===== config.mk =====
export PLATFORM = ihp-sg13g2
export DESIGN_NAME = bbm_multiphase
export DESIGN_NICKNAME = d
export VERILOG_FILES = /design/src/rtl/bbm_pkg.sv /design/src/rtl/bbm_phase.sv /design/src/rtl/bbm_multiphase.sv
export SDC_FILE = /design/constraint.sdc
export NUM_CORES = 1
export LEC_CHECK = 0
export ABC_AREA = 1
export BUFFER_PORTS_ARGS = -buffer_cell sg13g2_buf_1
export CORE_MARGIN = 22
export CORE_UTILIZATION = 35
export CTS_CLUSTER_SIZE = 5
export DETAILED_ROUTE_END_ITERATION = 8
export PLACE_DENSITY_LB_ADDON = 0.25
export SLEW_MARGIN = 20
export SYNTH_ARGS = -nofsm -noshare
export SYNTH_HDL_FRONTEND = slang
export SYNTH_HIERARCHICAL = 1
export SYNTH_SLANG_ARGS = --single-unit
export TNS_END_PERCENT = 50

===== constraint.sdc =====
create_clock -name clk -period 1.2 [get_ports clk]
set_input_delay 0.06 -clock clk [delete_from_list [all_inputs] [get_ports clk]]
set_output_delay 0.06 -clock clk [all_outputs]
set_load 0.01 [all_outputs]

===== src/rtl/bbm_pkg.sv =====
// bbm_pkg: shared definitions for the multiphase break-before-make driver.
//   state_t   - per-phase FSM state encoding
//   *_DEF     - default values for the NPH / DTW / TOW parameters
package bbm_pkg;

  localparam int NPH_DEF = 2;  // number of top/bottom switch phases
  localparam int DTW_DEF = 6;  // dead-time counter width
  localparam int TOW_DEF = 8;  // turn-off timeout counter width

  typedef enum logic [2:0] {
    S_IDLE     = 3'd0,
    S_TOP      = 3'd1,
    S_BOT      = 3'd2,
    S_WAIT_OFF = 3'd3,
    S_DEAD     = 3'd4,
    S_FAULT    = 3'd5
  } state_t;

endpackage


===== src/rtl/bbm_phase.sv =====
// bbm_phase: break-before-make sequencer for one top/bottom switch pair.
//   clk, rst_n         - clock, async active-low reset (already synchronised on release)
//   enable             - global enable; low drives the target to off
//   top_req, bot_req   - switch requests (both high = off + req_err)
//   top_st, bot_st     - switch conducting feedback
//   fault_clr          - level clear for the sticky timeout fault
//   dt_cfg, to_cfg     - dead time / turn-off timeout in cycles (0 = no timeout)
//   top_on, bot_on     - registered switch drives, never both high
//   fault              - sticky turn-off timeout flag
//   req_err            - high the cycle after both requests were sampled high
module bbm_phase
  import bbm_pkg::*;
#(
  parameter int DTW = DTW_DEF,
  parameter int TOW = TOW_DEF
) (
  input  logic           clk,
  input  logic           rst_n,
  input  logic           enable,
  input  logic           top_req,
  input  logic           bot_req,
  input  logic           top_st,
  input  logic           bot_st,
  input  logic           fault_clr,
  input  logic [DTW-1:0] dt_cfg,
  input  logic [TOW-1:0] to_cfg,
  output logic           top_on,
  output logic           bot_on,
  output logic           fault,
  output logic           req_err
);

  // One counter serves both the timeout (WAIT_OFF) and dead time (DEAD).
  localparam int CW = (DTW > TOW) ? DTW : TOW;

  state_t        state;
  logic [CW-1:0] cnt;
  logic          rel_top;   // switch released on entry to WAIT_OFF: 1 = top
  logic          tgt_top;
  logic          tgt_bot;
  logic          rel_st;

  // Disable folds into the target: active states see "off" and release,
  // WAIT_OFF/DEAD finish their sequence and DEAD then exits to IDLE.
  assign tgt_top = enable & top_req & ~bot_req;
  assign tgt_bot = enable & bot_req & ~top_req;
  assign rel_st  = rel_top ? top_st : bot_st;

  always_ff @(posedge clk or negedge rst_n) begin
    if (!rst_n) begin
      state   <= S_IDLE;
      cnt     <= '0;
      rel_top <= 1'b0;
      top_on  <= 1'b0;
      bot_on  <= 1'b0;
      fault   <= 1'b0;
      req_err <= 1'b0;
    end else begin
      req_err <= top_req & bot_req;
      case (state)
        S_IDLE: begin
          if (tgt_top && !bot_st) begin
            state  <= S_TOP;
            top_on <= 1'b1;
          end else if (tgt_bot && !top_st) begin
            state  <= S_BOT;
            bot_on <= 1'b1;
          end
        end
        S_TOP: begin
          if (!tgt_top) begin
            state   <= S_WAIT_OFF;
            top_on  <= 1'b0;
            rel_top <= 1'b1;
            cnt     <= CW'(to_cfg);
          end
        end
        S_BOT: begin
          if (!tgt_bot) begin
            state   <= S_WAIT_OFF;
            bot_on  <= 1'b0;
            rel_top <= 1'b0;
            cnt     <= CW'(to_cfg);
          end
        end
        S_WAIT_OFF: begin
          // cnt == 0 here only when to_cfg was 0: timeout disabled.
          if (!rel_st) begin
            state <= S_DEAD;
            cnt   <= CW'(dt_cfg);
          end else if (cnt == CW'(1)) begin
            state <= S_FAULT;
            fault <= 1'b1;
            cnt   <= '0;
          end else if (cnt != '0) begin
            cnt <= cnt - CW'(1);
          end
        end
        S_DEAD: begin
          // Target is only looked at here; the opposite status is still
          // checked so a drive never rises onto a conducting partner.
          if (cnt != '0) begin
            cnt <= cnt - CW'(1);
          end else if (tgt_top && !bot_st) begin
            state  <= S_TOP;
            top_on <= 1'b1;
          end else if (tgt_bot && !top_st) begin
            state  <= S_BOT;
            bot_on <= 1'b1;
          end else begin
            state <= S_IDLE;
          end
        end
        S_FAULT: begin
          if (fault_clr && !top_st && !bot_st) begin
            state <= S_IDLE;
            fault <= 1'b0;
          end
        end
        default: begin
          state  <= S_IDLE;
          top_on <= 1'b0;
          bot_on <= 1'b0;
        end
      endcase
    end
  end

endmodule


===== src/rtl/bbm_multiphase.sv =====
// bbm_multiphase: NPH independent break-before-make switch-pair drivers.
//   clk, rst_n                 - clock, async-assert active-low reset
//   enable_driver              - global enable; low turns every phase off
//   topstate/botstate [NPH]    - per-phase switch requests
//   topswstatus/botswstatus    - per-phase conducting feedback
//   dt_cfg, to_cfg             - shared dead time / turn-off timeout
//   fault_clr [NPH]            - per-phase sticky-fault clear
//   topswon/botswon [NPH]      - registered switch drives
//   fault, req_err [NPH]       - timeout flag, both-requested pulse
module bbm_multiphase
  import bbm_pkg::*;
#(
  parameter int NPH = NPH_DEF,
  parameter int DTW = DTW_DEF,
  parameter int TOW = TOW_DEF
) (
  input  logic           clk,
  input  logic           rst_n,
  input  logic           enable_driver,
  input  logic [NPH-1:0] topstate,
  input  logic [NPH-1:0] botstate,
  input  logic [NPH-1:0] topswstatus,
  input  logic [NPH-1:0] botswstatus,
  input  logic [DTW-1:0] dt_cfg,
  input  logic [TOW-1:0] to_cfg,
  input  logic [NPH-1:0] fault_clr,
  output logic [NPH-1:0] topswon,
  output logic [NPH-1:0] botswon,
  output logic [NPH-1:0] fault,
  output logic [NPH-1:0] req_err
);

  // Asserts immediately, releases after two clk edges so no phase flop
  // sees a reset edge near the clock.
  logic [1:0] rst_sync;
  logic       prst_n;

  always_ff @(posedge clk or negedge rst_n) begin
    if (!rst_n) rst_sync <= 2'b00;
    else        rst_sync <= {rst_sync[0], 1'b1};
  end

  assign prst_n = rst_sync[1];

  for (genvar g = 0; g < NPH; g++) begin : g_ph
    bbm_phase #(.DTW(DTW), .TOW(TOW)) u_phase (
      .clk       (clk),
      .rst_n     (prst_n),
      .enable    (enable_driver),
      .top_req   (topstate[g]),
      .bot_req   (botstate[g]),
      .top_st    (topswstatus[g]),
      .bot_st    (botswstatus[g]),
      .fault_clr (fault_clr[g]),
      .dt_cfg    (dt_cfg),
      .to_cfg    (to_cfg),
      .top_on    (topswon[g]),
      .bot_on    (botswon[g]),
      .fault     (fault[g]),
      .req_err   (req_err[g])
    );
  end

endmodule


[Word level (Yosys, flattened, before mapping)]
Cells that the tools add are included.
Word-level totals
  register bits after elaboration: 34
  bits of input ports: 27
  output and inout port bits: 8
  logic and storage cells: 167
Operators by class
  $add $sub $neg: 2
  eq/ne operators: 28
  multiplexer cells: 66
  bitwise operators: 18
  reductions and logical operators: 38
Operators by type and width (number)
  8-bit 2-to-1 mux: 10
  8-bit case mux with 4 select lines: 2
  3-bit 2-to-1 mux: 18
  3-bit case mux with 6 select lines: 2
  1-bit 2-to-1 mux: 24
  3-bit AND reduction: 8
  8-bit by 1-bit equality test with 1-bit output, second input constant: 2
  1-bit case mux with 4 select lines: 4
  8-bit nonzero test: 2
  8-bit by 1-bit subtractor with 8-bit output, second input constant: 2
  3-bit by 2-bit equality test with 1-bit output, second input constant: 4
  3-bit equality test, second input constant: 4
  2-bit by 1-bit inequality test with 1-bit output, second input constant: 6
  2-bit inequality test, second input constant: 6
  6-bit AND reduction: 2
  3-bit OR reduction: 4
  1-bit bitwise AND: 10
  1-bit logical AND: 8
  1-bit inverter: 8
  1-bit case mux with 2 select lines: 4
  4-bit AND reduction: 2
  2-bit nonzero test: 4
  4-bit nonzero test: 2
  3-bit by 1-bit equality test with 1-bit output, second input constant: 2
  5 further kinds: 12

[Longest topological paths before layout]
Gate-level depths: netlist of run 1.
  word-level depth: 7
  gate-level depth with buffers: 10
  depth with buffers taken out: 10

[Cells and area by module]
Netlist of run 1, hierarchy kept.
Modules (own cells, without submodules)
  bbm_phase at g_ph[1].u_phase: times used 1, cells each 197, area an instance 2246.2 sq um, sequential area each 783.8 sq um
  bbm_phase at g_ph[0].u_phase: times used 1, cells each 178, area an instance 2149.9 sq um, sequential area each 783.8 sq um
  bbm_multiphase: times used 1, cells each 3, area an instance 105.2 sq um, sequential area each 98.0 sq um

[Least setup slack after synthesis of run 1]
OpenSTA, ideal clock, no wires.
  kind: register to register
  start: register g_ph[1].u_phase.state[1]
  end: register g_ph[1].u_phase.cnt[0]
  library setup time: 117 ps
  arrival: 838 ps
  path slack: 245 ps
  cell stages (with the launch flop): 9
  path buffers: 0
  clock period less this slack: 955 ps
  cell sequence: dfrbpq_1 nand3_1 inv_2 nand2_1 nand2_2 nand3b_1 nand2_1 nand2_1 nand2_1
Between the ends
  cells in the longest elaborated chain, start to end: 3
  elaborated cells on any way between the ends: 9
RTL lines
  from (decl): line bbm_phase.sv:36  | state_t state;
  from (signal assigned): line bbm_phase.sv:51  | state <= S_IDLE;
  from (signal assigned): line bbm_phase.sv:63  | state <= S_TOP;
  from (signal assigned): line bbm_phase.sv:66  | state <= S_BOT;
  3-bit by 1-bit equality test with 1-bit output (tied with other cells): line bbm_phase.sv:60  | case (state)
  4-bit nonzero test (no line) or 2-bit inequality test (tied branches)
  3-bit AND reduction (no line)
  to (signal assigned): line bbm_phase.sv:75  | cnt <= CW'(to_cfg);
  to (signal assigned): line bbm_phase.sv:83  | cnt <= CW'(to_cfg);
  to (signal assigned): line bbm_phase.sv:90  | cnt <= CW'(dt_cfg);
  to (decl): line bbm_phase.sv:37  | logic [CW-1:0] cnt;
Parallel ways exist; a longest one is shown, timed or not.
A chain may end at the register's enable or synchronous reset.

[Worst setup path in the final report of run 1]
  start: register g_ph[1].u_phase.state[2]
  end: register g_ph[1].u_phase.cnt[2]
The elaborated chain is that of the path after synthesis.

==> summary.md, run 1 <==
| Metric | Value |
|---|---|
| Max incr delay on CP | 240 ps |
| Via density | 5.45 |
| I/O Pins | 35 |
| Commonest non-fill, non-tap cells in the layout | nand2_1 (141), buf_1 (53), inv_1 (40) |
| Initial antenna violation count | 0 |
| Most common cell after layout, fill and taps aside | nand2_1 |
| Clock latency on the worst-skew pair | 220 ps |
| Die H | 157 um |
| First-pass GRT wire length | 14400 um |
| Worst-path fanout max | 8 |
| Status | completed |
| Clk_skew | 5.96 ps |
| Final #Nets | 478 |
| Num rows | 29 |
| Syn Inst Count | 378 |
| CTS clk-pin slew, worst paths | 50 ps |
| Initial Util | 0.363 |
| Max Clk Rate | 877 MHz |
| CP endpoint kind | register |
| Max Buffers Root-to-Sink | 2 |
| GP Congestion | 0.480 |
| Register area | 1680 sq um |
| Vias in the first global route | 2442 |
| PortBufs | 34 |
| Data arrival, critical path | 1250 ps |
| H-tree levels | 3 |
| WL per Instance | 20.0 um |
| R2r setup slk | 60 ps |
| Seq/Total Area, Yosys | 0.370 |
| Buf/Inv on CP | 3 |
| Antenna viol nets, final | 0 |
| CP required | 1310 ps |
| Crit-path cells | inv_4, nand3_1, inv_2, nand2_2, nand2_2, buf_4, nand3_1, nand2_1, nand2_1, nand2_1 |
| P_leak | 466 nW |
| Crit Path Category | register to register |
| Worst Setup Start Kind | register |
| CTS tree | built |
| Tcrit/Tclk final | 0.950 |
| Endpoints failing hold | 0 |
| Drt first pass iters | 4 |
| Avg Cell Area, Syn | 11.9 sq um |
| Dpl cell area | 4910 sq um |
| DRC Markers | 0 |
| Distinct cells, synth | 21 |
| Hpwl dp | 7270 um |
| Mapped cell area | 4500 sq um |
| Core Util, Final | 0.418 |
| Post-synth net total | 405 |
| Peak VDD IR | 0.0210 V |
| Routed WL | 9100 um |
| Core area | 12400 sq um |
| Flops & latches, synth | 34 |
| Max-slew violations | 0 |
| Slew margin rel. | 0.903 |
| Crit-path leading delay family | simple AND/OR/NAND/NOR gates |
| Grt ovf | 0 |
| Root Buffer | buf_4 |
| CTS sink cnt | 34 |
| Post-layout instance area | 5190 sq um |
| Vias | 2479 |
| Worst Max-Slew Pin Slew | 243 ps |
| Area delta synth->final | 15.2% |
| # fillers | 821 |
| Multi-input logic area | 2510 sq um |
| Fraction of layout cells with a size suffix above 1 | 0.132 |
| Min-delay worst type | input pin to register |
| Crit-path slowest cell | dfrbpq_2 |
| 1st-iter DRT viols | 134 |
| Final Critical Period | 1140 ps |
| Worst path most repeated cell | nand2_1 |
| Antenna diodes | 0 |
| Yosys warnings | 5 |
| Pins over their fanout limit | 0 |
| Pwr Density | 1070 nW/um^2 |
| Full die area | 24800 sq um |
| Max cap viols | 0 |
| Inserted Clock Buffers | 9 |
| Well-tap cell count | 0 |
| Gr usage total | 0.0518 |
| Die width | 157 um |
| Final number of setup-violating endpoints | 0 |
| Largest net degree at the start of global routing | 9 |
| Final Total Pwr | 5.53 mW |
## report_power, final
group	internal, mW	switching, mW
registers	2.22	0.308
clock network	0.290	0.307
logic	0.966	1.45
## per-layer routing
layer | wire [um] | global-route usage | vias to the layer above
Metal5 | 0 | 0 | -
Metal1 | - | - | 1368
Metal3 | 3900 | 0.0819 | 53
Metal2 | 4920 | 0.131 | 1058
Metal4 | 269 | 0 | 0
## Yosys cell counts
cell type | n | area share
a21oi_1 | 19 | 0.038
a22oi_1 | 6 | 0.014
buf_8 | 3 | 0.016
dfrbpq_1 | 34 | 0.37
inv_1 | 34 | 0.041
inv_2 | 7 | 0.011
inv_4 | 2 | 0.0048
nand2_1 | 142 | 0.23
nand2_2 | 13 | 0.031
nand2b_1 | 1 | 0.0020
nand3_1 | 34 | 0.069
nand3b_1 | 6 | 0.017
nor2_1 | 34 | 0.055
nor2_2 | 7 | 0.017
nor2b_1 | 9 | 0.018
nor2b_2 | 2 | 0.0056
nor3_1 | 6 | 0.012
nor3_2 | 3 | 0.011
o21ai_1 | 10 | 0.020
tiehi | 1 | 0.0016
xnor2_1 | 5 | 0.016
## worst min-delay path: stages
cell and delay (ps):
buf_1 80, nand2_1 40, inv_1 30
## sequential cells by signal, summed over array words and instances, names as in the netlist
| signal | cells |
|---|---|
| g_ph.u_phase/req_err | 2 |
| rst_sync | 2 |
| g_ph.u_phase/cnt | 16 |
| g_ph.u_phase/fault | 2 |
| g_ph.u_phase/state | 6 |
| g_ph.u_phase/rel_top | 2 |
| g_ph.u_phase/top_on | 2 |
| g_ph.u_phase/bot_on | 2 |
## final timing paths
check | startpoint | endpoint | depth (start not counted)
worst max-delay path | g_ph[1].u_phase/state[2] | g_ph[1].u_phase/cnt[2] | 10
worst min-delay path | botstate[1] | g_ph[1].u_phase/req_err | 3
worst max register to register | g_ph[1].u_phase/state[2] | g_ph[1].u_phase/cnt[2] | 10
worst min register to register | rst_sync[0] | rst_sync[1] | 0
max in group asynchronous | rst_sync[1] | g_ph[0].u_phase/state[0] | 2
min in group asynchronous | rst_n | rst_sync[1] | 2
## per-stage QoR
step	setup slack, ps	hold slack (ps)	std cells	TNS (ps)
final	60.0	19.8	455	0
after global routing	-12.2	0.894	455	-35.8
after CTS	20.6	2.13	450	0
after detailed placement	51.8	192	433	0
after global placement	35.2	190	433	0
after floorplan	245	139	378	0
## logic make-up (layout without fill, tap and decap cells)
kind of cell	Yosys count	after routing	share of synthesized area
DFF	34	34	0.370
xor gates and xnor gates	5	5	0.0161
and+or+nand+nor	257	257	0.466
other	1	1	0.00161
AOI/OAI and AO/OA	35	35	0.0729
buffers and inverters	46	123	0.0730
## timing repair
action | CTS | global route
endpoints found under the hold margin | 1 | 3
hold buffers | 2 | 2
setup endpoints to repair | 0 | 19
setup buffers | 0 | 3
resized for setup | 0 | 11
## layout make-up
class | count | area share
multi-input combinational | 297 | 0.484
sequential | 34 | 0.323
timing repair buffer | 65 | 0.110
inverter | 43 | 0.0497
clock buffer | 9 | 0.0252
clock inverter | 6 | 0.00630
tie | 1 | 0.00140
(Power assumes the default switching activity.)
==> run 2: changes to the inputs <==
--- a/config.mk
+++ b/config.mk
@@ -12,6 +12,7 @@
 export CTS_CLUSTER_SIZE = 5
 export DETAILED_ROUTE_END_ITERATION = 8
 export PLACE_DENSITY_LB_ADDON = 0.25
+export SETUP_SLACK_MARGIN = 0.1
 export SLEW_MARGIN = 20
 export SYNTH_ARGS = -nofsm -noshare
 export SYNTH_HDL_FRONTEND = slang
==> run 2 against run 1 <==
Against the previous run: flip-flop and latch count unchanged; sequential power barely moved; wire length grew 4.4%; power up 6.7%; worst setup slack gained 64 ps.
==> summary.md, run 2 (synthesized netlist as in run 1, its figures left out) <==
| Metric | Value |
|---|---|
| Endpoints failing hold | 0 |
| Die H | 157 um |
| Antenna diodes | 0 |
| Worst-path fanout max | 4 |
| Vias | 2596 |
| First-pass GRT wire length | 14500 um |
| Area delta synth->final | 22.2% |
| Crit Reg-Reg Startpoint | g_ph[0].u_phase/state[2] |
| PortBufs | 34 |
| Global routing Metal3 resource utilization | 0.0822 |
| Clk_skew | 5.44 ps |
| Tcrit/Tclk final | 0.897 |
| # fillers | 803 |
| H-tree levels | 3 |
| Worst Max-Slew Pin Slew | 241 ps |
| Max Clk Rate | 929 MHz |
| Final number of setup-violating endpoints | 0 |
| Status | completed |
| Well-tap cell count | 0 |
| Hold WS | 93.6 ps |
| Number of flip-flops in the largest register | 16 |
| Fraction of layout cells with a size suffix above 1 | 0.176 |
| Largest net degree at the start of global routing | 9 |
| CP endpoint kind | register |
| Setup_tns | 0 ps |
| Buf/Inv on CP | 3 |
| Max cap viols | 0 |
| Root Buffer | buf_4 |
| Core Util, Final | 0.443 |
| Crit-path slowest cell | dlygate4sd3_1 |
| FF-to-FF End | g_ph[0].u_phase/cnt[6] |
| P_leak | 452 nW |
| WL per Instance | 19.9 um |
| Initial Util | 0.363 |
| WHS Path Cells | 3 |
| Net Sw Frac | 0.372 |
| Drt first pass iters | 4 |
| Internal | 3.71 mW |
| I/O Pins | 35 |
| Num rows | 29 |
| Final Critical Period | 1080 ps |
| RSZ-0062 raised after global routing | true |
| Clock latency on the worst-skew pair | 220 ps |
| Max-slew violations | 0 |
| Commonest non-fill, non-tap cells in the layout | nand2_1 (132), buf_1 (68), inv_1 (38) |
| CTS sink cnt | 34 |
| Max Buffers Root-to-Sink | 2 |
| Peak VDD IR | 0.0261 V |
| Worst Setup EP | g_ph[0].u_phase/cnt[6] |
| DRC Markers | 0 |
| Reg power frac | 0.428 |
| GP Congestion | 0.480 |
| Register with the highest flop count | g_ph.u_phase/cnt |
| Die width | 157 um |
| Inserted Clock Buffers | 9 |
| Core area | 12400 sq um |
| Routed WL | 9500 um |
| Busiest grt layer | Metal2 |
| Global-route Metal2 utilization | 0.132 |
| Pins over their fanout limit | 0 |
| Worst path most repeated cell | nor2_1 |
| Most common cell after layout, fill and taps aside | nand2_1 |
| Crit-path leading delay family | buffers and inverters |
| Worst Setup Start Kind | input pin |
| CP Depth | 10 |
| Grt ovf | 0 |
| Min-delay worst type | input pin to register |
| Largest registers | g_ph.u_phase/cnt: 16 flops, g_ph.u_phase/state: 6 flops |
| R2r setup slk | 120 ps |
| Clk pwr share | 0.101 |
| Antenna viol nets, final | 0 |
| Max incr delay on CP | 360 ps |
| Pwr Density | 1070 nW/um^2 |
| CTS clk-pin slew, worst paths | 50 ps |
| Crit-path cells | dlygate4sd3_1, buf_1, nor2_1, nand2_2, nand3_1, nand2_2, buf_2, nand2_1, nor2_1, nor2_1 |
| Initial antenna violation count | 0 |
| CTS tree | built |
| Hpwl dp | 7270 um |
| Crit Path Category | input pin to register |
| CP required | 1300 ps |
| R2R cell count | 9 |
| Full die area | 24800 sq um |
| Net switching power | 2.20 mW |
| Via density | 5.43 |
| Slew margin rel. | 0.904 |
| 1st-iter DRT viols | 94 |
| Metal4 Track Usage GR | 0 |
| Worst setup path start | botstate[0] |
| Data arrival, critical path | 1170 ps |
| Vias in the first global route | 2449 |
| Final #Nets | 501 |
| Combinational power share | 0.471 |
| Gr usage total | 0.0520 |
run 2: cell count changes in the layout (fill, tap and decap cells not counted), sizes merged:
cell	previous run	this run
buf	70	92
dlygate4sd3	4	5
run 2: power by group through the flow:
stage	registers (mW)	logic, mW	clock network (mW)
after floorplan	2.46	1.91	0
after global placement	2.52	2.34	0
after detailed placement	2.53	2.34	0
after CTS	2.52	2.39	0.621
after global routing	2.57	3.12	0.674
final	2.53	2.78	0.598
run 2: worst min path at each step:
stage | to | slack, ps | from
6_report | g_ph[1].u_phase/fault | 90 | botswstatus[1]
5_1_grt | g_ph[1].u_phase/fault | 100 | fault_clr[1]
4_1_cts | rst_sync[0] | 2 | rst_n
3_5_place_dp | rst_sync[1] | 190 | rst_sync[0]
3_3_place_gp | rst_sync[1] | 190 | rst_sync[0]
2_1_floorplan | g_ph[0].u_phase/req_err | 140 | topstate[0]
run 2: cell type report:
type | instances | area, sq um | area share
multi-input combinational | 297 | 2570 | 0.467
sequential | 34 | 1680 | 0.305
timing repair buffer | 88 | 815 | 0.148
inverter | 43 | 269 | 0.0488
clock buffer | 9 | 131 | 0.0237
clock inverter | 6 | 32.7 | 0.00594
tie | 1 | 7.26 | 0.00132
run 2: what timing repair did:
action                     4_1_cts  5_1_grt
gates resized for setup          5       30
gates cloned                     0        0
setup buffers                    1       24
hold endpoints to repair         1        3
pin swaps                        3       13
hold buffers                     2        3
setup endpoints to repair       13       26
run 2: worst reg2reg max path: stages, from the launching register on:
cell      delay, ps
dfrbpq_2        230
inv_4            40
nand3_1         160
inv_2            90
nand2_2          80
nand2_2          90
nand2_2          80
a21oi_1          70
nor2_1           50
nor2_1           70
run 2: layer usage:
metal,up-vias,wire length [um]
Metal5,-,0
Metal4,0,349
Metal3,64,3980
Metal2,1119,5170
Metal1,1413,-
run 2: stage by stage:
| stage | instance area, sq um | power, mW | cells | setup WS, ps |
|---|---|---|---|---|
| 4_1_cts | 5130 | 5.53 | 451 | 111 |
| 6_report | 5500 | 5.90 | 478 | 124 |
| 2_1_floorplan | 4500 | 4.37 | 378 | 245 |
| 3_3_place_gp | 4910 | 4.86 | 433 | 35.2 |
| 5_1_grt | 5500 | 6.37 | 478 | 24.9 |
| 3_5_place_dp | 4910 | 4.87 | 433 | 51.8 |
==> run 3: changes to the inputs <==
--- a/config.mk
+++ b/config.mk
@@ -9,8 +9,11 @@
 export BUFFER_PORTS_ARGS = -buffer_cell sg13g2_buf_1
 export CORE_MARGIN = 22
 export CORE_UTILIZATION = 35
+export CTS_BUF_LIST = sg13g2_buf_16
 export CTS_CLUSTER_SIZE = 5
 export DETAILED_ROUTE_END_ITERATION = 8
+export GPL_ROUTABILITY_DRIVEN = 0
+export GPL_TIMING_DRIVEN = 0
 export PLACE_DENSITY_LB_ADDON = 0.25
 export SETUP_SLACK_MARGIN = 0.1
 export SLEW_MARGIN = 20
==> run 3 against run 2 <==
Against the previous run: final area is 7.0% higher; combinational power up 15%; sequential power hardly changed; largest power group unchanged; cell count increased by 1.5%; critical endpoint is now g_ph[0].u_phase/cnt[5]; die area unchanged; count of clock-buffer cells in the layout did not move.
==> summary.md, run 3 (synthesized netlist as in run 1, its figures left out) <==
| Metric | Value |
|---|---|
| Status | completed |
| Full die area | 24800 sq um |
| # fillers | 793 |
| Endpoints failing hold | 0 |
| Most common cell after layout, fill and taps aside | nand2_1 |
| CTS clk-pin slew, worst paths | 20 ps |
| Final number of setup-violating endpoints | 0 |
| Root Buffer | buf_16 |
| Final Critical Period | 1160 ps |
| Largest registers | g_ph.u_phase/cnt: 16 flops, g_ph.u_phase/state: 6 flops |
| Hold WS | 69.2 ps |
| Data arrival, critical path | 1210 ps |
| Hold_buf cts | 0 |
| Number of flip-flops in the largest register | 16 |
| Num rows | 29 |
| PortBufs | 34 |
| Routed WL | 10100 um |
| Antenna viol nets, final | 0 |
| Area delta synth->final | 30.8% |
| Die H | 157 um |
| Drt first pass iters | 5 |
| Initial antenna violation count | 0 |
| Dpl cells | 421 |
| Well-tap cell count | 0 |
| Tcrit/Tclk final | 0.970 |
| Via density | 5.67 |
| Clk pwr share | 0.212 |
| Fraction of layout cells with a size suffix above 1 | 0.196 |
| CP required | 1240 ps |
| Combinational power share | 0.443 |
| 1st-iter DRT viols | 192 |
| Setup_tns | 0 ps |
| Register with the highest flop count | g_ph.u_phase/cnt |
| Internal | 4.80 mW |
| Crit-path cells | buf_8, buf_16, buf_2, nor2_2, nand2_2, nand2_2, inv_4, nand2_2, buf_8, buf_8, nand2_1, nor2_1, nor2_1 |
| Clock latency on the worst-skew pair | 160 ps |
| DRC Markers | 0 |
| Worst Max-Slew Pin Slew | 261 ps |
| H-tree levels | 3 |
| I/O Pins | 35 |
| Pwr Density | 1230 nW/um^2 |
| Grt ovf | 0 |
| Max cap viols | 0 |
| Final #Nets | 508 |
| Net Sw Frac | 0.339 |
| Max-slew violations | 0 |
| Worst Setup Start Kind | register |
| Largest net degree at the start of global routing | 9 |
| CTS tree | built |
| Core area | 12400 sq um |
| Post-Layout Cell Count | 485 |
| Max Clk Rate | 859 MHz |
| First-pass GRT wire length | 15100 um |
| Max Buffers Root-to-Sink | 2 |
| Die width | 157 um |
| Slew margin rel. | 0.896 |
| Crit-path slowest cell | dfrbpq_2 |
| Clk_skew | 1.42 ps |
| Peak VDD IR | 0.0247 V |
| Crit Path Category | register to register |
| Net switching power | 2.46 mW |
| Gr usage total | 0.0543 |
| Multi-input logic area | 2610 sq um |
| Commonest non-fill, non-tap cells in the layout | nand2_1 (129), buf_1 (78), inv_1 (37) |
| Reg power frac | 0.345 |
| Register area | 1680 sq um |
| RSZ-0062 raised after global routing | true |
| P_leak | 437 nW |
| WL per Instance | 20.8 um |
| Max incr delay on CP | 180 ps |
| Worst-path fanout max | 8 |
| Min-delay worst type | input pin to register |
| CP endpoint kind | register |
| Inserted Clock Buffers | 9 |
| Vias in the first global route | 2573 |
| Initial Util | 0.363 |
| Antenna diodes | 0 |
| Hpwl dp | 7170 um |
| CTS sink cnt | 34 |
| Pins over their fanout limit | 0 |
| Vias | 2750 |
## run 3: cell types whose count changed in the layout (fill, tap and decap cells not counted), sizes merged
cell / change
dlygate4sd3: -5
buf: +12
## run 3: layout make-up
| type | instances | share of cell area |
|---|---|---|
| clock buffers | 9 | 0.0694 |
| tie cells | 1 | 0.00123 |
| multi-input cells | 297 | 0.444 |
| inverters | 43 | 0.0459 |
| clock inverters | 6 | 0.00555 |
| repair buffers | 92 | 0.137 |
| flip-flops and latches | 34 | 0.285 |
| plain buffers | 3 | 0.0120 |
## run 3: stage by stage
stage	cell area, sq um	power (mW)	utilization	setup WS (ps)
2_1_floorplan	4500	4.37	-	245
3_3_place_gp	4750	4.86	0.382	-7.97
3_5_place_dp	4810	4.94	0.388	-225
4_1_cts	5530	6.87	0.445	87.1
5_1_grt	5890	7.69	0.474	-19.6
6_report	5890	7.26	0.474	36.4
## run 3: timing repair
action,in CTS,in global routing
gates resized for setup,24,32
setup buffers,23,26
pin swaps,8,27
setup endpoints to repair,23,34
## run 3: power groups by stage
| stage | sequential (mW) | combinational, mW | clock, mW |
|---|---|---|---|
| floorplan | 2.46 | 1.91 | 0 |
| global placement | 2.51 | 2.34 | 0 |
| detailed placement | 2.51 | 2.43 | 0 |
| CTS | 2.50 | 2.82 | 1.56 |
| global route | 2.55 | 3.54 | 1.61 |
| finish | 2.50 | 3.21 | 1.54 |
## run 3: metal layers
layer	GRT usage	wire, um	vias to the layer above
Metal1	-	-	1438
Metal2	0.143	5500	1213
Metal3	0.0816	4000	94
Metal4	0	547	5
Metal5	0	48	-
## run 3: worst max-delay path, delay by kind of cell, from the launching register on
kind / cells / cell delay (ps)
buf+inv: 6 / 420
flops: 1 / 180
simple gates: 7 / 440
## run 3: path summary, 6_finish.rpt
path	slack (ps)	startpoint	cells after the start	to
hold / removal	70	botstate[0]	3	g_ph[0].u_phase/req_err
min in group asynchronous	80	rst_n	1	rst_sync[0]
setup / recovery	40	g_ph[0].u_phase/state[1]	13	g_ph[0].u_phase/cnt[5]
hold reg to reg	200	rst_sync[0]	0	rst_sync[1]
max in group asynchronous	140	rst_sync[1]	3	g_ph[0].u_phase/cnt[5]
setup reg to reg	40	g_ph[0].u_phase/state[1]	13	g_ph[0].u_phase/cnt[5]
